File: config.mk
export PLATFORM = ihp-sg13g2
export DESIGN_NAME = pe_d_seq_ctrl_flat
export DESIGN_NICKNAME = d
export VERILOG_FILES = /design/src/rtl/pe_d_seq_ctrl_pkg.sv /design/src/rtl/pe_d_seq_ctrl_if.sv /design/src/rtl/pe_d_seq_ctrl_step_counter.sv /design/src/rtl/pe_d_seq_ctrl.sv /design/src/flat_wrapper.sv
export SDC_FILE = /design/constraint.sdc
export NUM_CORES = 1
export LEC_CHECK = 0
export BUFFER_PORTS_ARGS = -buffer_cell sg13g2_buf_4
export CORE_MARGIN = 30
export CORE_UTILIZATION = 50
export CTS_BUF_LIST = sg13g2_buf_4 sg13g2_buf_8 sg13g2_buf_16
export DETAILED_ROUTE_END_ITERATION = 7
export GPL_ROUTABILITY_DRIVEN = 0
export MAX_ROUTING_LAYER = Metal4
export PLACE_DENSITY_LB_ADDON = 0.12
export SYNTH_ARGS = -nofsm -noshare
export SYNTH_HDL_FRONTEND = slang
export SYNTH_HIERARCHICAL = 1
export SYNTH_SLANG_ARGS = --single-unit
File: constraint.sdc
create_clock -name clk -period 4 [get_ports clk]
set_input_delay 0.8 -clock clk [delete_from_list [all_inputs] [get_ports clk]]
set_output_delay 0.8 -clock clk [all_outputs]
set_load 0.005 [all_outputs]
File: src/rtl/pe_d_seq_ctrl_pkg.sv
// Shared definitions for the diagonal-PE chain sequencer: FSM states,
// PE control bundle and counter sizing helper.
package pe_d_seq_ctrl_pkg;

    typedef enum logic [2:0] {
        ST_IDLE    = 3'd0,
        ST_PRIME   = 3'd1,
        ST_COMPUTE = 3'd2,
        ST_DRAIN   = 3'd3,
        ST_EJECT   = 3'd4,
        ST_DONE    = 3'd5
    } state_e;

    typedef struct packed {
        logic en_in;
        logic en_psum;
        logic ifmap_sel;
        logic eject;
    } pe_ctrl_t;

    localparam pe_ctrl_t PE_IDLE  = '{en_in: 1'b0, en_psum: 1'b0, ifmap_sel: 1'b0, eject: 1'b0};
    localparam pe_ctrl_t PE_MAC   = '{en_in: 1'b1, en_psum: 1'b1, ifmap_sel: 1'b1, eject: 1'b0};
    localparam pe_ctrl_t PE_DRAIN = '{en_in: 1'b1, en_psum: 1'b1, ifmap_sel: 1'b0, eject: 1'b0};
    localparam pe_ctrl_t PE_EJECT = '{en_in: 1'b0, en_psum: 1'b0, ifmap_sel: 1'b0, eject: 1'b1};

    // Width needed to hold values 0..n-1, never less than one bit.
    function automatic int unsigned cnt_w(input int unsigned n);
        return (n < 2) ? 1 : $clog2(n);
    endfunction

endpackage

File: src/rtl/pe_d_seq_ctrl_if.sv
// Scheduler/PE-chain side signals of the sequencer; slave = sequencer view.
interface pe_d_seq_ctrl_if #(
    parameter int unsigned AW = 10,
    parameter int unsigned KW = 10
);
    logic          start;
    logic          abort;
    logic [KW-1:0] cfg_k_len;
    logic [AW-1:0] cfg_base_addr;
    logic          out_ready;
    logic          bram_en;
    logic [AW-1:0] bram_addr;
    logic          en_in;
    logic          en_psum;
    logic          en_out;
    logic          ifmap_sel_ctrl;
    logic          output_eject_ctrl;
    logic          out_valid;
    logic          busy;
    logic          done;

    modport master (
        output start, abort, cfg_k_len, cfg_base_addr, out_ready,
        input  bram_en, bram_addr, en_in, en_psum, en_out, ifmap_sel_ctrl,
               output_eject_ctrl, out_valid, busy, done
    );

    modport slave (
        input  start, abort, cfg_k_len, cfg_base_addr, out_ready,
        output bram_en, bram_addr, en_in, en_psum, en_out, ifmap_sel_ctrl,
               output_eject_ctrl, out_valid, busy, done
    );
endinterface

File: src/rtl/pe_d_seq_ctrl_step_counter.sv
// Loadable down-counter with enable; saturates at zero and flags it.
module pe_d_seq_ctrl_step_counter #(
    parameter int unsigned W = 4
) (
    input  logic         clk,
    input  logic         rst,
    input  logic         load_i,
    input  logic         en_i,
    input  logic [W-1:0] load_val_i,
    output logic         zero_o
);
    logic [W-1:0] count_q, count_d;

    always_comb begin
        count_d = count_q;
        if (load_i)
            count_d = load_val_i;
        else if (en_i && count_q != '0)
            count_d = count_q - 1'b1;
    end

    always_ff @(posedge clk or negedge rst) begin
        if (!rst) count_q <= '0;
        else      count_q <= count_d;
    end

    assign zero_o = (count_q == '0);
endmodule

File: src/rtl/pe_d_seq_ctrl.sv
// Output-stationary tile sequencer for one diagonal-PE chain:
// prime the ifmap BRAM, K MAC cycles, skew drain, then eject N_PE psums.
module pe_d_seq_ctrl
    import pe_d_seq_ctrl_pkg::*;
#(
    parameter int unsigned N_PE = 16,
    parameter int unsigned AW   = 10,
    parameter int unsigned KW   = 10
) (
    input  logic            clk,
    input  logic            rst,
    pe_d_seq_ctrl_if.slave  ctrl
);
    localparam int unsigned CW = (KW > cnt_w(N_PE)) ? KW : cnt_w(N_PE);
    localparam int unsigned EW = cnt_w(N_PE);

    state_e        state_q;
    pe_ctrl_t      pe_q;
    logic [KW-1:0] k_len_q;
    logic [AW-1:0] addr_q;
    logic          out_valid_q;
    logic          busy_q;
    logic          done_q;

    logic          step_load, step_en, step_zero;
    logic [CW-1:0] step_val;
    logic          ej_load, ej_en, ej_zero;
    logic          bram_en;

    // One counter times both COMPUTE (K) and DRAIN (N_PE-1); reloaded on the last MAC cycle.
    always_comb begin
        step_load = 1'b0;
        step_en   = 1'b0;
        step_val  = '0;
        ej_load   = 1'b0;
        ej_en     = 1'b0;
        case (state_q)
            ST_PRIME: begin
                step_load = 1'b1;
                step_val  = CW'(k_len_q) - CW'(1);
            end
            ST_COMPUTE: begin
                if (!step_zero) begin
                    step_en = 1'b1;
                end else if (N_PE > 1) begin
                    step_load = 1'b1;
                    step_val  = CW'(N_PE - 2);
                end else begin
                    ej_load = 1'b1;
                end
            end
            ST_DRAIN: begin
                if (step_zero) ej_load = 1'b1;
                else           step_en = 1'b1;
            end
            ST_EJECT: ej_en = ctrl.out_ready;
            default: ;
        endcase
    end

    pe_d_seq_ctrl_step_counter #(.W(CW)) u_step_cnt (
        .clk        (clk),
        .rst        (rst),
        .load_i     (step_load),
        .en_i       (step_en),
        .load_val_i (step_val),
        .zero_o     (step_zero)
    );

    pe_d_seq_ctrl_step_counter #(.W(EW)) u_eject_cnt (
        .clk        (clk),
        .rst        (rst),
        .load_i     (ej_load),
        .en_i       (ej_en),
        .load_val_i (EW'(N_PE - 1)),
        .zero_o     (ej_zero)
    );

    always_ff @(posedge clk or negedge rst) begin
        if (!rst) begin
            state_q     <= ST_IDLE;
            pe_q        <= PE_IDLE;
            k_len_q     <= '0;
            addr_q      <= '0;
            out_valid_q <= 1'b0;
            busy_q      <= 1'b0;
            done_q      <= 1'b0;
        end else if (ctrl.abort && state_q != ST_IDLE) begin
            state_q     <= ST_IDLE;
            pe_q        <= PE_IDLE;
            addr_q      <= '0;
            out_valid_q <= 1'b0;
            busy_q      <= 1'b0;
            done_q      <= 1'b0;
        end else begin
            done_q <= 1'b0;
            case (state_q)
                ST_IDLE: begin
                    if (ctrl.start) begin
                        k_len_q <= ctrl.cfg_k_len;
                        addr_q  <= ctrl.cfg_base_addr;
                        busy_q  <= 1'b1;
                        if (ctrl.cfg_k_len != '0) begin
                            state_q <= ST_PRIME;
                        end else begin
                            state_q <= ST_DONE;
                            done_q  <= 1'b1;
                        end
                    end
                end
                ST_PRIME: begin
                    state_q <= ST_COMPUTE;
                    pe_q    <= PE_MAC;
                    addr_q  <= addr_q + 1'b1;
                end
                ST_COMPUTE: begin
                    if (!step_zero) begin
                        addr_q <= addr_q + 1'b1;
                    end else if (N_PE > 1) begin
                        state_q <= ST_DRAIN;
                        pe_q    <= PE_DRAIN;
                    end else begin
                        state_q     <= ST_EJECT;
                        pe_q        <= PE_EJECT;
                        out_valid_q <= 1'b1;
                    end
                end
                ST_DRAIN: begin
                    if (step_zero) begin
                        state_q     <= ST_EJECT;
                        pe_q        <= PE_EJECT;
                        out_valid_q <= 1'b1;
                    end
                end
                ST_EJECT: begin
                    if (ctrl.out_ready && ej_zero) begin
                        state_q     <= ST_DONE;
                        pe_q        <= PE_IDLE;
                        out_valid_q <= 1'b0;
                        done_q      <= 1'b1;
                    end
                end
                ST_DONE: begin
                    state_q <= ST_IDLE;
                    busy_q  <= 1'b0;
                    addr_q  <= '0;
                end
                default: state_q <= ST_IDLE;
            endcase
        end
    end

    // Read enable is decoded from state and the registered counter: the last MAC cycle issues no read.
    assign bram_en                = (state_q == ST_PRIME) || (state_q == ST_COMPUTE && !step_zero);
    assign ctrl.bram_en           = bram_en;
    assign ctrl.bram_addr         = bram_en ? addr_q : '0;
    assign ctrl.en_in             = pe_q.en_in;
    assign ctrl.en_psum           = pe_q.en_psum;
    assign ctrl.ifmap_sel_ctrl    = pe_q.ifmap_sel;
    assign ctrl.output_eject_ctrl = pe_q.eject;
    assign ctrl.out_valid         = out_valid_q;
    assign ctrl.en_out            = out_valid_q & ctrl.out_ready;
    assign ctrl.busy              = busy_q;
    assign ctrl.done              = done_q;
endmodule

File: src/flat_wrapper.sv
// flat-port wrapper written by rule: the top's interface ports become plain ports
module pe_d_seq_ctrl_flat import pe_d_seq_ctrl_pkg::*;
#(
    parameter int unsigned N_PE = 16,
    parameter int unsigned AW   = 10,
    parameter int unsigned KW   = 10
)
  (clk, rst, ctrl_start, ctrl_abort, ctrl_cfg_k_len, ctrl_cfg_base_addr, ctrl_out_ready, ctrl_bram_en, ctrl_bram_addr, ctrl_en_in, ctrl_en_psum, ctrl_en_out, ctrl_ifmap_sel_ctrl, ctrl_output_eject_ctrl, ctrl_out_valid, ctrl_busy, ctrl_done);
  pe_d_seq_ctrl_if #(.AW(AW), .KW(KW)) ctrl_i ();
  input  logic clk;
  input  logic rst;
  input wire logic [$bits(ctrl_i.start)-1:0] ctrl_start;
  input wire logic [$bits(ctrl_i.abort)-1:0] ctrl_abort;
  input wire logic [$bits(ctrl_i.cfg_k_len)-1:0] ctrl_cfg_k_len;
  input wire logic [$bits(ctrl_i.cfg_base_addr)-1:0] ctrl_cfg_base_addr;
  input wire logic [$bits(ctrl_i.out_ready)-1:0] ctrl_out_ready;
  output wire logic [$bits(ctrl_i.bram_en)-1:0] ctrl_bram_en;
  output wire logic [$bits(ctrl_i.bram_addr)-1:0] ctrl_bram_addr;
  output wire logic [$bits(ctrl_i.en_in)-1:0] ctrl_en_in;
  output wire logic [$bits(ctrl_i.en_psum)-1:0] ctrl_en_psum;
  output wire logic [$bits(ctrl_i.en_out)-1:0] ctrl_en_out;
  output wire logic [$bits(ctrl_i.ifmap_sel_ctrl)-1:0] ctrl_ifmap_sel_ctrl;
  output wire logic [$bits(ctrl_i.output_eject_ctrl)-1:0] ctrl_output_eject_ctrl;
  output wire logic [$bits(ctrl_i.out_valid)-1:0] ctrl_out_valid;
  output wire logic [$bits(ctrl_i.busy)-1:0] ctrl_busy;
  output wire logic [$bits(ctrl_i.done)-1:0] ctrl_done;
  assign ctrl_i.start = ctrl_start;
  assign ctrl_i.abort = ctrl_abort;
  assign ctrl_i.cfg_k_len = ctrl_cfg_k_len;
  assign ctrl_i.cfg_base_addr = ctrl_cfg_base_addr;
  assign ctrl_i.out_ready = ctrl_out_ready;
  assign ctrl_bram_en = ctrl_i.bram_en;
  assign ctrl_bram_addr = ctrl_i.bram_addr;
  assign ctrl_en_in = ctrl_i.en_in;
  assign ctrl_en_psum = ctrl_i.en_psum;
  assign ctrl_en_out = ctrl_i.en_out;
  assign ctrl_ifmap_sel_ctrl = ctrl_i.ifmap_sel_ctrl;
  assign ctrl_output_eject_ctrl = ctrl_i.output_eject_ctrl;
  assign ctrl_out_valid = ctrl_i.out_valid;
  assign ctrl_busy = ctrl_i.busy;
  assign ctrl_done = ctrl_i.done;
  pe_d_seq_ctrl #(.N_PE(N_PE), .AW(AW), .KW(KW)) u_core (.clk(clk), .rst(rst), .ctrl(ctrl_i));
endmodule
File: ihp-sg13g2_excerpts/config.mk
# From ihp-sg13g2/config.mk (excerpt)
# The design's config.mk overrides what is set with ?=.
export DONT_USE_CELLS += \
sg13g2_lgcp_1 \
sg13g2_sighold \
sg13g2_slgcp_1 \
sg13g2_dfrbp_2
export CORE_MARGIN ?= 17.5
export PLACE_DENSITY ?= 0.65
export MIN_ROUTING_LAYER    ?= Metal2
export MAX_ROUTING_LAYER    ?= Metal5
File: ihp-sg13g2_excerpts/tech.lef
# From ihp-sg13g2/lef/sg13g2_tech.lef (excerpt)
LAYER Metal2
  TYPE ROUTING ;
  DIRECTION VERTICAL ;
  PITCH 0.48 ;
  WIDTH 0.20 ;
END Metal2
LAYER Metal3
  TYPE ROUTING ;
  DIRECTION HORIZONTAL ;
  PITCH 0.42 ;
  WIDTH 0.20 ;
END Metal3
LAYER Metal4
  TYPE ROUTING ;
  DIRECTION VERTICAL ;
  PITCH 0.48 ;
  WIDTH 0.20 ;
END Metal4
LAYER Metal5
  TYPE ROUTING ;
  DIRECTION HORIZONTAL ;
  PITCH 0.42 ;
  WIDTH 0.20 ;
END Metal5
# From ihp-sg13g2/lef/sg13g2_stdcell.lef (excerpt)
SITE CoreSite
  CLASS CORE ;
  SIZE 0.48 BY 3.78 ;
END CoreSite
File: ihp-sg13g2_excerpts/setRC.tcl
# From ihp-sg13g2/setRC.tcl (excerpt)
# kohm/um and pF/um, for estimates until the routed wires are extracted.
set_layer_rc -layer Metal2 -resistance 2.53519E-03 -capacitance 1.69121E-04
set_layer_rc -layer Metal3 -resistance 1.54329E-03 -capacitance 1.82832E-04
set_layer_rc -layer Metal4 -resistance 6.31424E-04 -capacitance 1.66454E-04
set_layer_rc -layer Metal5 -resistance 6.84051E-04 -capacitance 8.57431E-05
set_wire_rc -signal -resistance 2.07259E-03 -capacitance 1.73072E-04
set_wire_rc -clock -resistance 2.48603E-03 -capacitance 1.44812E-04
File: ihp-sg13g2_excerpts/cells.lib
/* Excerpt of the cell library that the flow read, with its values unchanged. It holds, for a
   selection of cell families, the type with the most instances after synthesis of run 1. It also
   covers part of the worst setup path after synthesis of run 1. Some of that path's arcs have their
   delay table, in full. The other tables are samples, cut to their first index points. Other cells,
   attributes and tables are omitted. */
/* ihp-sg13g2/lib/sg13g2_stdcell_typ_1p20V_25C.lib */
library (sg13g2_stdcell_typ_1p20V_25C) {
  delay_model : table_lookup;
  capacitive_load_unit (1,pf);
  leakage_power_unit : "1pW";
  time_unit : "1ns";
  voltage_unit : "1V";
  input_threshold_pct_fall : 50;
  input_threshold_pct_rise : 50;
  nom_temperature : 25;
  nom_voltage : 1.2;
  output_threshold_pct_fall : 50;
  output_threshold_pct_rise : 50;
  slew_lower_threshold_pct_fall : 20;
  slew_lower_threshold_pct_rise : 20;
  slew_upper_threshold_pct_fall : 80;
  slew_upper_threshold_pct_rise : 80;
  operating_conditions (sg13g2_stdcell_typ_1p20V_25C) {
    process : 1;
    temperature : 25;
    voltage : 1.2;
  }
  lu_table_template (TIMING_DELAY_7x7ds1) {
    variable_1 : input_net_transition;
    variable_2 : total_output_net_capacitance;
  }
  power_lut_template (passive_POWER_7x1ds1) {
    variable_1 : input_transition_time;
  }
  cell (sg13g2_a21oi_1) {
    area : 9.072;
    pin (Y) {
      direction : "output";
      function : "!((A1*A2)+B1)";
      max_capacitance : 0.3;
      timing () {
        related_pin : "A2";
        timing_sense : negative_unate;
        timing_type : combinational;
        cell_rise (TIMING_DELAY_7x7ds1) {
          index_1 ("0.0186, 0.0966, 0.174, 0.3294, 0.6408, 1.263, 2.5074");
          index_2 ("0.001, 0.0234, 0.039, 0.0648, 0.108, 0.18, 0.3");
          values ( \
            "0.0549455, 0.186451, 0.276798, 0.42621, 0.675843, 1.09195, 1.7847", \
            "0.0831245, 0.219637, 0.310125, 0.459486, 0.709508, 1.12567, 1.81979", \
            "0.100136, 0.247476, 0.338835, 0.488364, 0.738427, 1.15533, 1.84734", \
            "0.12236, 0.296557, 0.393826, 0.546295, 0.796906, 1.21322, 1.90683", \
            "0.149599, 0.375366, 0.487611, 0.654506, 0.914106, 1.33362, 2.02739", \
            "0.180584, 0.486707, 0.627909, 0.826543, 1.11728, 1.56075, 2.26428", \
            "0.221985, 0.635455, 0.826465, 1.08257, 1.43728, 1.94731, 2.70578" \
          );
        }
      }
    }
    pin (A1) {
      direction : "input";
      capacitance : 0.00301392;
    }
    pin (A2) {
      direction : "input";
      capacitance : 0.00304949;
    }
    pin (B1) {
      direction : "input";
      capacitance : 0.00287829;
    }
  }
  cell (sg13g2_dfrbpq_1) {
    area : 48.9888;
    cell_leakage_power : 510.516;
    pin (Q) {
      direction : "output";
      function : "IQ";
      max_capacitance : 0.3;
      timing () {
        related_pin : "CLK";
        timing_sense : non_unate;
        timing_type : rising_edge;
        cell_fall (TIMING_DELAY_7x7ds1) {
          index_1 ("0.0186, 0.0966, 0.174, 0.3294, 0.6408, 1.263, 2.5074");
          index_2 ("0.001, 0.0234, 0.039, 0.0648, 0.108, 0.18, 0.3");
          values ( \
            "0.154285, 0.209118, 0.243731, 0.300859, 0.396453, 0.555453, 0.820278", \
            "0.191894, 0.246853, 0.281603, 0.338701, 0.434144, 0.593605, 0.857955", \
            "0.217177, 0.272107, 0.306819, 0.363899, 0.459339, 0.618299, 0.883161", \
            "0.253708, 0.308658, 0.343414, 0.400468, 0.495945, 0.654813, 0.919667", \
            "0.304544, 0.359502, 0.394272, 0.451322, 0.546755, 0.705678, 0.97054", \
            "0.373717, 0.428682, 0.463415, 0.520528, 0.615938, 0.774976, 1.03977", \
            "0.460282, 0.51517, 0.549932, 0.607023, 0.702482, 0.861511, 1.12629" \
          );
        }
      }
    }
    pin (CLK) {
      direction : "input";
      capacitance : 0.00276968;
      internal_power () {
        rise_power (passive_POWER_7x1ds1) {
          index_1 ("0.0186, 0.0966, 0.174");
          values ( \
            "0.0110468, 0.0106605, 0.0106869" \
          );
        }
      }
    }
    pin (D) {
      direction : "input";
      capacitance : 0.00141962;
    }
    pin (RESET_B) {
      direction : "input";
      capacitance : 0.00508666;
    }
    ff (IQ,IQN) {
      clear : "RESET_B'";
      clocked_on : "CLK";
      next_state : "D";
    }
  }
  cell (sg13g2_nand2_1) {
    area : 7.2576;
    cell_leakage_power : 81.2456;
    pin (Y) {
      direction : "output";
      function : "!(A*B)";
      max_capacitance : 0.3;
    }
    pin (A) {
      direction : "input";
      capacitance : 0.00288593;
    }
    pin (B) {
      direction : "input";
      capacitance : 0.00297812;
    }
  }
  cell (sg13g2_nor2_1) {
    area : 7.2576;
    cell_leakage_power : 82.9235;
    pin (Y) {
      direction : "output";
      function : "!(A+B)";
      max_capacitance : 0.3;
      timing () {
        related_pin : "B";
        timing_sense : negative_unate;
        timing_type : combinational;
        cell_fall (TIMING_DELAY_7x7ds1) {
          index_1 ("0.0186, 0.0966, 0.174, 0.3294, 0.6408, 1.263, 2.5074");
          index_2 ("0.001, 0.0234, 0.039, 0.0648, 0.108, 0.18, 0.3");
          values ( \
            "0.0219387, 0.0737406, 0.108211, 0.165142, 0.260506, 0.419373, 0.68405", \
            "0.0431965, 0.119781, 0.157191, 0.215366, 0.310773, 0.469518, 0.734276", \
            "0.0545436, 0.154157, 0.198188, 0.261703, 0.359724, 0.518755, 0.783124", \
            "0.0688692, 0.205559, 0.262306, 0.339533, 0.449556, 0.615191, 0.880689", \
            "0.0873237, 0.280785, 0.358076, 0.459941, 0.597672, 0.790102, 1.0737", \
            "0.10902, 0.384406, 0.495475, 0.63532, 0.822689, 1.06863, 1.40788", \
            "0.131103, 0.515321, 0.67762, 0.882984, 1.14255, 1.48329, 1.92656" \
          );
        }
      }
    }
    pin (A) {
      direction : "input";
      capacitance : 0.00304068;
    }
    pin (B) {
      direction : "input";
      capacitance : 0.00291906;
    }
  }
  cell (sg13g2_o21ai_1) {
    area : 9.072;
    cell_leakage_power : 126.64;
    pin (Y) {
      direction : "output";
      function : "!((A1+A2)*B1)";
      max_capacitance : 0.3;
    }
    pin (A1) {
      direction : "input";
      capacitance : 0.00337155;
    }
    pin (A2) {
      direction : "input";
      capacitance : 0.0033406;
    }
    pin (B1) {
      direction : "input";
      capacitance : 0.00320963;
    }
  }
}
# After elaboration in Yosys (flattened, before gate mapping)
# Cells that the tools add are included.
# op_classes
reduce_logical	27
n_addsub	4
bitwise_logic	2
eq_ne	10
n_mux	41
# ops
operator	n
10-bit 2-to-1 mux	6
10-bit one-hot mux with 4 select lines	1
4-bit 2-to-1 mux	7
10-bit one-hot mux with 2 select lines	1
10-bit nonzero test	2
10-bit by 1-bit subtractor with 10-bit output, second input constant	2
3-bit 2-to-1 mux	6
4-bit one-hot mux with 4 select lines	1
3-bit one-hot mux with 5 select lines	1
1-bit 2-to-1 mux	14
10-bit by 1-bit adder with 10-bit output, second input constant	1
10-bit zero test	1
5-bit nonzero test	2
3-bit by 1-bit inequality test with 1-bit output, second input constant	3
3-bit AND reduction	3
3-bit nonzero test	3
1-bit one-hot mux with 2 select lines	4
4-bit AND reduction	2
3-bit by 2-bit equality test with 1-bit output, second input constant	2
3-bit equality test, second input constant	2
1-bit logical AND	5
4-bit zero test	1
2-bit nonzero test	2
4-bit nonzero test	1
11 further kinds	11
# word_totals
word_cells	96
inputBits	25
regBits	44

# Logic depth before layout (Yosys ltp)
# Gate-level depths: netlist of run 1.
# logic_depth
word_depth	6
mapped_depth	9

# Cells and area by module
# The synthesis of run 1 kept the hierarchy.
# by_module_without_submodules
mod	cells_per_inst	instances	area_per_inst_um2
pe_d_seq_ctrl	228	1	3477.8
pe_d_seq_ctrl_step_counter (u_core.u_step_cnt)	73	1	1086.6
pe_d_seq_ctrl_step_counter (u_core.u_eject_cnt)	24	1	402.8

# Worst setup path after synthesis of run 1
# Ideal clock, no wire load.
# synth_timing
path_kind	reg2out
startpoint	reg u_core.u_step_cnt.count_q[0]
endpoint	out ctrl_bram_addr[0]
arrival_ps	1026
path_stages_with_launch	9
path_buffers	1
path_slack_ps	2174
path_cell_list	dfrbpq_1 > nor3_2 > nand3_1 > inv_1 > nor2_1 > a21oi_1 > nor2_1 > buf_2 > and2_1
# synth_via
elab_chain_len	5
# synth_rtl
element	line	text
start, declared	pe_d_seq_ctrl_step_counter.sv:12	logic [W-1:0] count_q, count_d;
start signal, assigned	pe_d_seq_ctrl_step_counter.sv:24	else count_q <= count_d;
10-bit zero test	pe_d_seq_ctrl_step_counter.sv:27	assign zero_o = (count_q == '0);
net u_core.step_zero	pe_d_seq_ctrl.sv:25	logic step_load, step_en, step_zero;
1-bit zero test	n/a	
1-bit logical AND	pe_d_seq_ctrl.sv:154	assign bram_en = (state_q == ST_PRIME) || (state_q == ST_COMPUTE && !step_zero);
1-bit logical OR	pe_d_seq_ctrl.sv:154	
net ctrl_bram_en	flat_wrapper.sv:17	output wire logic [$bits(ctrl_i.bram_en)-1:0] ctrl_bram_en;
10-bit 2-to-1 mux	pe_d_seq_ctrl.sv:156	assign ctrl.bram_addr = bram_en ? addr_q : '0;
end, declared	flat_wrapper.sv:18	output wire logic [$bits(ctrl_i.bram_addr)-1:0] ctrl_bram_addr;
# The timed path passes the listed nets, and every way through them passes these cells.

# Final worst setup path of run 1
# layout_timing
startpoint	reg u_core.u_step_cnt.count_q[4]
endpoint	out ctrl_bram_addr[0]
# layout_via
elab_chain_len	5
# layout_rtl
element	line
10-bit zero test	pe_d_seq_ctrl_step_counter.sv:27
net u_core.step_zero	pe_d_seq_ctrl.sv:25
1-bit zero test	n/a
1-bit logical AND	pe_d_seq_ctrl.sv:154
1-bit logical OR	pe_d_seq_ctrl.sv:154
10-bit 2-to-1 mux	pe_d_seq_ctrl.sv:156
# The timed path passes the listed nets, and every way through them passes these cells.

# Cells and area after synthesis of run 1, for the excerpt's cell types
# synth_cell_usage
cell	n	area_um2
dfrbpq_1	43	2106.5
o21ai_1	35	317.5
nand2_1	28	203.2
nor2_1	20	145.2
a21oi_1	19	172.4
types not in the excerpt (32)	180	2022.4
all cells	325	4967.2

# Worst setup path after synthesis of run 1, arc by arc
# Ideal clock, no wire load.
# synth_path_start
path_kind	reg2out
launch_clock_arrival_ns	0.0000
# synth_path_arcs
cell	pins	edge_in_out	input_transition_ns	fanout	output_load_pF	cell_delay_ns	out_arrival_ns
dfrbpq_1	CLK->Q	rise->fall	0.0000	3	0.0111	0.1700	0.1700
nor3_2	A->Y	fall->rise	0.0434	10	0.0300	0.2079	0.3779
nand3_1	C->Y	rise->fall	0.2212	3	0.0086	0.1604	0.5383
inv_1	A->Y	fall->rise	0.1126	7	0.0204	0.1218	0.6601
nor2_1	B->Y	rise->fall	0.1028	1	0.0030	0.0511	0.7112
a21oi_1	A2->Y	fall->rise	0.0332	1	0.0030	0.0720	0.7832
nor2_1	B->Y	rise->fall	0.0563	2	0.0051	0.0438	0.8270
buf_2	A->X	fall->fall	0.0491	10	0.0273	0.1109	0.9379
and2_1	B->X	fall->fall	0.0544	1	0.0050	0.0881	1.0260
# synth_capture
arrival_ns	1.0260
required_ns	3.2000
path_slack_ns	2.1740

==> flow_summary.json, run 1 <==
{
  "placement.io_buffers": 43,
  "fillerInstances": 554,
  "worst_pin_slew_ps": 608.9,
  "setup.reg_to_reg.worst_slack_ps": 2130,
  "diodes": 0,
  "finalClockSkew_ps": 4.031,
  "rr_startpoint": "u_core/u_step_cnt/count_q[4]$_DFFE_PN0P_",
  "antenna_found_initial": 0,
  "syn-cell-area_um2": 4968,
  "gr-usage-metal3": 0.07701,
  "report.final.hold_viol_count": 0,
  "run_status": "completed",
  "route.vias.total": 2474,
  "min-delay-path-class": "flop to flop",
  "worst-endpoint-arrival_ps": 1610,
  "crit_top_cell": "sg13g2_nor2_1",
  "tapCellCount": 0,
  "global_route.usage.total": 0.07352,
  "criticalPathCategory": "flop to output port",
  "starting_density": 0.5087,
  "wire_length_of_the_first_global_routing_pass_mm": 15.64,
  "final-max-slew-violation-count": 0,
  "detailedRoute.firstPassIterationCount": 4,
  "post-cts-setup-buffer-count": 0,
  "fanout_violations": 0,
  "detail_route.vias_per_cell": 6.295,
  "synth_seq_area_share": 0.4241,
  "core_area_um2": 9765,
  "clkLatencyLatePin_ps": 230,
  "holdBufCountCts": 0,
  "worstSetupEndpointType": "output port",
  "layout_cells_excl_fill": 393,
  "critical_path_buf_inv_count": 3,
  "cts-root-to-sink-buffers": 2,
  "crit_slowest_cell": "sg13g2_nor4_2",
  "design.final.nets": 415,
  "min_cycle_time_layout_ps": 2407,
  "die-width_um": 159.7,
  "core.rowCount": 26,
  "wire_per_inst_um": 25.40,
  "syn-mean-instance-area_um2": 15.29,
  "cts_made_buffers": 9,
  "rsz0062_at_grt": "false",
  "critical_path.max_stage_delay_ps": 240,
  "initialDrtViolationCount": 164,
  "cts_root_buffer": "sg13g2_buf_4",
  "vdd_ir_drop_max_mv": 4.690,
  "postSynth.topFlopCell": "sg13g2_dfrbpq_1",
  "ys_types": 37,
  "syn2layout_area_growth_pct": 14.68,
  "grt_max_degree": 9,
  "cp_top_family": "simple AND/OR/NAND/NOR gates",
  "cts-htree-levels": 3,
  "first_global_vias": 2488,
  "achievable-frequency_mhz": 415.4,
  "yosysWarnings": 6,
  "min_from": "u_core/ctrl.output_eject_ctrl$_DFFE_PN0P_",
  "cts.sink_count": 43,
  "crit_path_cell_trace": "nor4_2, nand3_1, inv_1, nor2_1, a21oi_1, nor2_1, buf_1, and2_1, buf_4",
  "critical_path_peak_fanout": 8,
  "startpoint_type": "flop",
  "place.detailed.instances": 379,
  "worst-path-stages": 9,
  "final_routed_drc_violation_total": 0,
  "post_route_cells_drive_above_1_share": 0.1679,
  "synth_seq_cells": 43,
  "routed_wirelength_mm": 9.981,
  "syn_inst": 325,
  "power-per-cell-area_nw_per_um2": 340.8,
  "timing.critical_path.required_ps": 3200,
  "globalRoute.busiestLayer": "Metal2",
  "total_leakage_power_uw": 0.2815,
  "globalRoute.totalOverflow": 0,
  "grt.metal4_usage": 0,
  "metal2_track_usage_gr": 0.1426,
  "fp.dieArea_um2": 25500,
  "terminating_pin_of_the_worst_hold_path": "u_core/ctrl.output_eject_ctrl$_DFFE_PN0P_",
  "place.detailed.hpwl_mm": 7.990,
  "r2r.worst_path.cells": 9,
  "final.setup.tns_ps": 0,
  "clk_transition_reported_paths_ps": 50,
  "setup_viol_count_final": 0,
  "ios": 44,
  "min_period_over_period": 0.6018,
  "clock_tree_from_tritoncts": "done",
  "hold-path-cell-count": 2,
  "maxSlewHeadroom": 0.7572,
  "max_cap_viol_count": 0,
  "critical_path.reg2reg.endpoint": "u_core/u_step_cnt/count_q[6]$_DFFE_PN0P_",
  "chipHeight_um": 159.7,
  "final_ant_viol_nets": 0,
  "cts_resized": 0
}
registers in the layout, summed over array words and instances, names as in the netlist:
signal,flops
u_core/ctrl.ifmap_sel_ctrl,1
u_core/u_eject_cnt/count_q,4
u_core/ctrl.done,1
u_core/ctrl.busy,1
u_core/addr_q,10
u_core/ctrl.out_valid,1
u_core/state_q,3
u_core/ctrl.output_eject_ctrl,1
u_core/ctrl.en_psum,1
u_core/k_len_q,10
u_core/u_step_cnt/count_q,10
synth_stat cells, drive strengths merged, types with 7 or more instances:
| cell type | instances | area [µm²] |
|---|---|---|
| nand4 | 8 | 87.09 |
| nand2 | 28 | 203.2 |
| nor2b | 9 | 88.91 |
| nor4 | 7 | 108.9 |
| nand3 | 13 | 117.9 |
| a22oi | 17 | 184.4 |
| inv | 20 | 108.9 |
| and2 | 13 | 119.8 |
| buf | 15 | 241.3 |
| nand2b | 18 | 168.7 |
| nor2 | 23 | 177.8 |
| xnor2 | 7 | 101.6 |
| o21ai | 35 | 317.5 |
| a21oi | 20 | 186.9 |
| dfrbpq | 43 | 2107 |
| nor3 | 15 | 150.6 |
| mux2 | 13 | 235.9 |
worst max-delay path by stage:
stage / startpoint / end
after floorplan: u_core/u_step_cnt/count_q[0]$_DFFE_PN0P_ / ctrl_bram_addr[0]
after global placement: u_core/u_step_cnt/count_q[4]$_DFFE_PN0P_ / ctrl_bram_addr[2]
after detailed placement: u_core/u_step_cnt/count_q[4]$_DFFE_PN0P_ / ctrl_bram_addr[0]
after CTS: u_core/u_step_cnt/count_q[4]$_DFFE_PN0P_ / ctrl_bram_addr[0]
after global routing: u_core/u_step_cnt/count_q[4]$_DFFE_PN0P_ / ctrl_bram_addr[9]
final: u_core/u_step_cnt/count_q[4]$_DFFE_PN0P_ / ctrl_bram_addr[0]
cell usage in the layout (no fill, tap or decap), drive strengths merged:
cell type,count
or3,2
xor2,3
nor4,7
a221oi,3
tiehi,4
and3,6
mux2,13
xnor2,7
a21oi,20
a21o,1
o21ai,35
nand2b,18
nand4,8
or2,4
nor2,23
nand2,28
inv,25
a22oi,17
buf,75
nor3,15
and2,13
and4,1
nor2b,9
nand3,13
dfrbpq,43
metal layers:
layer   vias up  wire length (µm)  share of wire
Metal2     1120              5593           0.56
Metal5        -                 0              0
Metal4        0               252          0.025
Metal1     1298                 -              -
Metal3       56              4134           0.41
per-stage QoR:
stage                 util  hold slack [ps]  area (µm²)  setup slack, ps  total power, µW
floorplan                -            273.6        4990             2174             1559
global placement    0.5673            284.9        5539             1896             1745
detailed placement  0.5673            295.0        5539             1851             1761
CTS                 0.5834            317.5        5697             1587             1951
global route        0.5834            327.1        5697             1403             2066
finish              0.5834            312.0        5697             1593             1941
cells by family (layout without fill, tap and decap cells):
logic type      Yosys count  after routing  share of synthesized area
simple gates            147            147                     0.2772
compound gates           76             76                     0.1500
flops                    43             43                     0.4241
buf+inv                  35            100                    0.07050
mux                      13             13                    0.04749
xor+xnor                 10             10                    0.02922
other cells               1              4                   0.001461
where the power goes:
group	total, µW	switching (µW)	internal [µW]
combinational	791	422	369
clock	190	103	86.5
sequential	960	118	843
final cells by class:
type                            count  area [µm²]  share of cell area
Timing Repair Buffer               66       791.1              0.1389
Inverter                           20       108.9             0.01911
Multi-Input combinational cell    246        2504              0.4395
Sequential cell                    43        2107              0.3697
Clock inverter                      5       27.22            0.004777
Clock buffer                        9       130.6             0.02293
Tie cell                            4       29.03            0.005096
worst reg2reg max path: cells and delay by family, from the launching register on:
kind / cells / stage delay (ps)
flip-flops: 1 / 210
AND/OR/NAND/NOR: 5 / 1010
buffers and inverters: 2 / 390
AO/OA/AOI/OAI: 2 / 140
Note: power is estimated with default switching activity, not from simulation.
==> inputs of run 2 (changes only) <==
clock period = 2.2 ns   (was 4 ns; I/O delays follow)
==> run 2 against run 1 <==
First-iteration DRC count down 23%. Worst setup slack worse by 1400 ps. Global-route usage is essentially flat. Critical path type unchanged. Routed wire length shrank 1.4%. Largest power group unchanged. Flip-flop and latch count did not move. Cell count grew 0.76%. Critical path depth unchanged. Sequential share of layout area decreased by 0.15 points. Highest routed layer unchanged.
==> flow_summary.json, run 2 (synthesized netlist as in run 1, its figures left out) <==
{
  "initialDrtViolationCount": 126,
  "timing.critical_path.required_ps": 1760,
  "reg_top3": "u_core/addr_q (10), u_core/k_len_q (10), u_core/u_step_cnt/count_q (10)",
  "clk_transition_reported_paths_ps": 40,
  "achievable-frequency_mhz": 505.3,
  "diodes": 0,
  "die-width_um": 159.7,
  "chipHeight_um": 159.7,
  "detailedRoute.firstPassIterationCount": 6,
  "vdd_ir_drop_max_mv": 4.934,
  "setup_viol_count_final": 0,
  "globalRoute.totalOverflow": 0,
  "layout.cells.most_common_list": "sg13g2_buf_4 (52), sg13g2_dfrbpq_1 (43), sg13g2_o21ai_1 (35)",
  "rsz0062_at_grt": "false",
  "placement.io_buffers": 43,
  "global_route.usage.total": 0.07374,
  "total_leakage_power_uw": 0.2847,
  "placement.cell_area_um2": 5547,
  "rr_startpoint": "u_core/u_step_cnt/count_q[4]$_DFFE_PN0P_",
  "worstSetupEndpointType": "output port",
  "grt_max_degree": 9,
  "min_from": "u_core/ctrl.en_psum$_DFFE_PN0P_",
  "final.setup.tns_ps": 0,
  "power-per-cell-area_nw_per_um2": 618.8,
  "setup.worst_path.start": "u_core/u_step_cnt/count_q[4]$_DFFE_PN0P_",
  "final-max-slew-violation-count": 0,
  "share_comb_of_total_power": 0.409,
  "criticalPathCategory": "flop to output port",
  "core_area_um2": 9765,
  "min-delay-path-class": "flop to flop",
  "power_frac_clock": 0.096,
  "layout.cell_area.non_filler_um2": 5721,
  "part_of_the_power_in_registers": 0.496,
  "report.final.hold_viol_count": 0,
  "starting_density": 0.5087,
  "holdBufCountCts": 0,
  "startpoint_type": "flop",
  "run_status": "completed",
  "syn2layout_area_growth_pct": 15.16,
  "antenna_found_initial": 0,
  "finalClockSkew_ps": 4.911,
  "worst-endpoint-arrival_ps": 1540,
  "power_switching_uw": 1171,
  "ios": 44,
  "min_cycle_time_layout_ps": 1979,
  "design.final.nets": 418,
  "wire_per_inst_um": 24.86,
  "core.rowCount": 26,
  "cts-htree-levels": 3,
  "final_critical_path_setup_slack_ps": 221.1,
  "tapCellCount": 0,
  "clock_tree_from_tritoncts": "done",
  "cts.sink_count": 43,
  "cts-root-to-sink-buffers": 2,
  "route.vias.total": 2495,
  "clkLatencyLatePin_ps": 230,
  "first_global_vias": 2524,
  "critical_path_peak_fanout": 8,
  "cts_root_buffer": "sg13g2_buf_4",
  "detail_route.vias_per_cell": 6.301,
  "worst_pin_slew_ps": 456.5,
  "fanout_violations": 0,
  "place.detailed.hpwl_mm": 7.899,
  "maxSlewHeadroom": 0.8179,
  "post_route_cells_drive_above_1_share": 0.1692,
  "final_routed_drc_violation_total": 0,
  "fp.dieArea_um2": 25500,
  "power.switching_fraction": 0.3308,
  "total_power_uw": 3540,
  "internal-power_uw": 2369,
  "cts_made_buffers": 9,
  "commonest_non_fill_non_tap_cell_in_the_layout": "sg13g2_buf_4",
  "routed_wirelength_mm": 9.846,
  "min_period_over_period": 0.8995,
  "dp_worst_setup_slack_ps": 417.6,
  "final_ant_viol_nets": 0,
  "max_cap_viol_count": 0,
  "wire_length_of_the_first_global_routing_pass_mm": 15.77
}
run 2: cell types whose count changed in the layout (fill, tap and decap cells not counted):
cell / before / now
sg13g2_inv_1: 25 / 24
sg13g2_buf_1: 23 / 26
sg13g2_inv_2: 0 / 1
run 2: path summary, 6_finish.rpt:
kind | slack, ps | depth (start not counted) | endpoint
setup / recovery | 220 | 9 | ctrl_bram_addr[0]
hold / removal | 310 | 2 | u_core/ctrl.en_psum$_DFFE_PN0P_
setup reg to reg | 500 | 9 | u_core/u_step_cnt/count_q[6]$_DFFE_PN0P_
hold reg to reg | 310 | 2 | u_core/ctrl.en_psum$_DFFE_PN0P_
max in group asynchronous | 1230 | 3 | u_core/k_len_q[4]$_DFFE_PN0P_
min in group asynchronous | 420 | 1 | u_core/addr_q[4]$_DFFE_PN0P_
run 2: cell type report:
type                    count  area [µm²]
clock inverters             5       27.22
multi-input cells         246        2504
repair buffers             69       812.9
tie cells                   4       29.03
inverters                  20       110.7
fillers                   539        4044
clock buffers               9       130.6
flip-flops and latches     43        2107
run 2: what timing repair did:
| item | in CTS | in global routing |
|---|---|---|
| setup buffers | 0 | 2 |
| gates resized for setup | 0 | 1 |
| setup endpoints to repair | 0 | 7 |
run 2: power by group through the flow:
| stage | Clock (µW) | Combinational [µW] | Sequential [µW] |
|---|---|---|---|
| 2_1_floorplan | 0 | 1120 | 1710 |
| 3_3_place_gp | 0 | 1410 | 1760 |
| 3_5_place_dp | 0 | 1440 | 1770 |
| 4_1_cts | 351 | 1440 | 1760 |
| 5_1_grt | 380 | 1610 | 1790 |
| 6_report | 340 | 1450 | 1750 |
run 2: metrics by stage:
stage                     hold WS (ps)  cells  utilization
after floorplan                  273.6    328            -
after global placement           282.4    380       0.5680
after detailed placement         293.3    380       0.5680
after CTS                        318.0    394       0.5842
after global routing             336.7    396       0.5858
final                            314.9    396       0.5858
run 2: critical path, stage by stage (launching register included):
cell	delay, ps
sg13g2_dfrbpq_1	210
sg13g2_nor4_2	230
sg13g2_nand3_1	210
sg13g2_inv_2	110
sg13g2_nor2_1	60
sg13g2_a21oi_1	80
sg13g2_nor2_1	80
sg13g2_buf_1	140
sg13g2_and2_1	110
sg13g2_buf_4	70
run 2: per-layer routing:
metal / track usage / vias to the layer above / wire [µm] / share of wire
Metal4: 0.0003486 / 0 / 236 / 0.024
Metal3: 0.07809 / 59 / 4138 / 0.42
Metal5: - / - / 0 / 0
Metal2: 0.1415 / 1134 / 5471 / 0.56
Metal1: - / 1302 / - / -
==> inputs of run 3 (changes only) <==
CORE_ASPECT_RATIO = 1.75   (was unset)
==> run 3 against run 2 <==
Sequential share of layout area rose by 0.14 points. Core utilization rose by 0.64 points. Total power rose by 0.54%. Sequential power barely moved. Non-clock buffer count fell by 3. Via count rose by 3.5%. Clock skew rose by 5.2 ps. Routed wire length rose by 7.5%. Global-route usage rose by 0.39 points. Clock power barely moved. Critical path depth did not move. Largest cell class unchanged.
==> flow_summary.json, run 3 (synthesized netlist as in run 1, its figures left out) <==
{
  "worst-endpoint-arrival_ps": 1600,
  "achievable-frequency_mhz": 490.8,
  "first_global_vias": 2420,
  "final_routed_drc_violation_total": 0,
  "final-max-slew-violation-count": 0,
  "starting_density": 0.5162,
  "ios": 44,
  "globalRoute.totalOverflow": 0,
  "total_leakage_power_uw": 0.2705,
  "syn2layout_area_growth_pct": 14.72,
  "run_status": "completed",
  "chipHeight_um": 191.9,
  "setup.worst_path.start": "u_core/u_step_cnt/count_q[4]$_DFFE_PN0P_",
  "worstSetupEndpointType": "output port",
  "global_route.usage.total": 0.07768,
  "core.rowCount": 34,
  "min_from": "u_core/ctrl.output_eject_ctrl$_DFFE_PN0P_",
  "routed_wirelength_mm": 10.59,
  "min_period_over_period": 0.9262,
  "min_cycle_time_layout_ps": 2038,
  "max_cap_viol_count": 0,
  "min-delay-path-class": "flop to flop",
  "report.final.hold_viol_count": 0,
  "post_route_cells_drive_above_1_share": 0.1705,
  "die-width_um": 135.4,
  "fp.dieArea_um2": 25970,
  "finalClockSkew_ps": 10.16,
  "detailedRoute.firstPassIterationCount": 4,
  "tapCellCount": 0,
  "clk_transition_reported_paths_ps": 40,
  "route.vias.total": 2582,
  "final.setup.tns_ps": 0,
  "cts_root_buffer": "sg13g2_buf_4",
  "wire_length_of_the_first_global_routing_pass_mm": 16.02,
  "cts-htree-levels": 3,
  "layout.cells.most_common_list": "sg13g2_buf_4 (52), sg13g2_dfrbpq_1 (43), sg13g2_o21ai_1 (35)",
  "startpoint_type": "flop",
  "holdBufCountCts": 0,
  "antenna_found_initial": 0,
  "worst_pin_slew_ps": 428.7,
  "detail_route.vias_per_cell": 6.570,
  "maxSlewHeadroom": 0.8290,
  "setup_viol_count_final": 0,
  "grt_max_degree": 9,
  "criticalPathCategory": "flop to output port",
  "rr_startpoint": "u_core/u_step_cnt/count_q[4]$_DFFE_PN0P_",
  "rsz0062_at_grt": "false",
  "vdd_ir_drop_max_mv": 3.175,
  "timing.critical_path.required_ps": 1760,
  "wire_per_inst_um": 26.94,
  "diodes": 0,
  "clkLatencyLatePin_ps": 240,
  "power-per-cell-area_nw_per_um2": 624.5,
  "final_ant_viol_nets": 0,
  "place.detailed.hpwl_mm": 8.570,
  "cts_made_buffers": 9,
  "cts-root-to-sink-buffers": 2,
  "reg_top3": "u_core/addr_q (10), u_core/k_len_q (10), u_core/u_step_cnt/count_q (10)",
  "placement.io_buffers": 43,
  "critical_path_peak_fanout": 7,
  "fanout_violations": 0,
  "clock_tree_from_tritoncts": "done",
  "design.final.nets": 415,
  "fin_worst_hold_slack_ps": 297.1,
  "cts.sink_count": 43,
  "commonest_non_fill_non_tap_cell_in_the_layout": "sg13g2_buf_4",
  "initialDrtViolationCount": 160,
  "core_area_um2": 9624
}
## run 3: cell type report
type                            count  area [µm²]
Fill cell                         557        3925
Multi-Input combinational cell    246        2504
Sequential cell                    43        2107
Timing Repair Buffer               66       791.1
Clock buffer                        9       130.6
Inverter                           20       110.7
Tie cell                            4       29.03
Clock inverter                      5       27.22
## run 3: report_power, final
part / switching [µW] / total [µW] / internal, µW
registers: 234 / 1770 / 1530
logic: 780 / 1450 / 673
clock network: 181 / 338 / 157
total: 1200 / 3560 / 2360
## run 3: worst max-delay path, cell delays in order, from the launching register on
cell	delay, ps
sg13g2_dfrbpq_1	210
sg13g2_nor4_2	250
sg13g2_nand3_1	230
sg13g2_inv_2	120
sg13g2_nor2_1	50
sg13g2_a21oi_1	80
sg13g2_nor2_1	90
sg13g2_buf_1	150
sg13g2_and2_1	110
sg13g2_buf_4	70
## run 3: repair_timing
action / CTS / global route
setup endpoints to repair: 0 / 6
gates resized for setup: 0 / 1
setup buffers: 0 / 0
hold endpoints to repair: 0 / 0
## run 3: final timing paths
kind                                                        endpoint  slack, ps  depth (start not counted)
max                                                ctrl_bram_addr[8]        160                          9
min                        u_core/ctrl.output_eject_ctrl$_DFFE_PN0P_        300                          2
max reg2reg                 u_core/u_step_cnt/count_q[9]$_DFFE_PN0P_        420                          8
min reg2reg                u_core/ctrl.output_eject_ctrl$_DFFE_PN0P_        300                          2
max in group asynchronous              u_core/k_len_q[9]$_DFFE_PN0P_       1230                          3
min in group asynchronous  u_core/ctrl.output_eject_ctrl$_DFFE_PN0P_        420                          1
## run 3: metrics by stage
stage	total power, µW	util	setup slack (ps)	instance area, µm²	cells
2_1_floorplan	2834	-	734.0	4990	328
3_3_place_gp	3200	0.5756	445.1	5539	379
3_5_place_dp	3225	0.5756	388.1	5539	379
4_1_cts	3572	0.5920	119.8	5697	393
5_1_grt	3779	0.5922	4.236	5699	393
6_report	3559	0.5922	162.3	5699	393
## run 3: routing by layer
layer / track usage / wire, µm
Metal5: - / 0
Metal4: 0 / 364
Metal3: 0.07432 / 4043
Metal2: 0.1596 / 6180
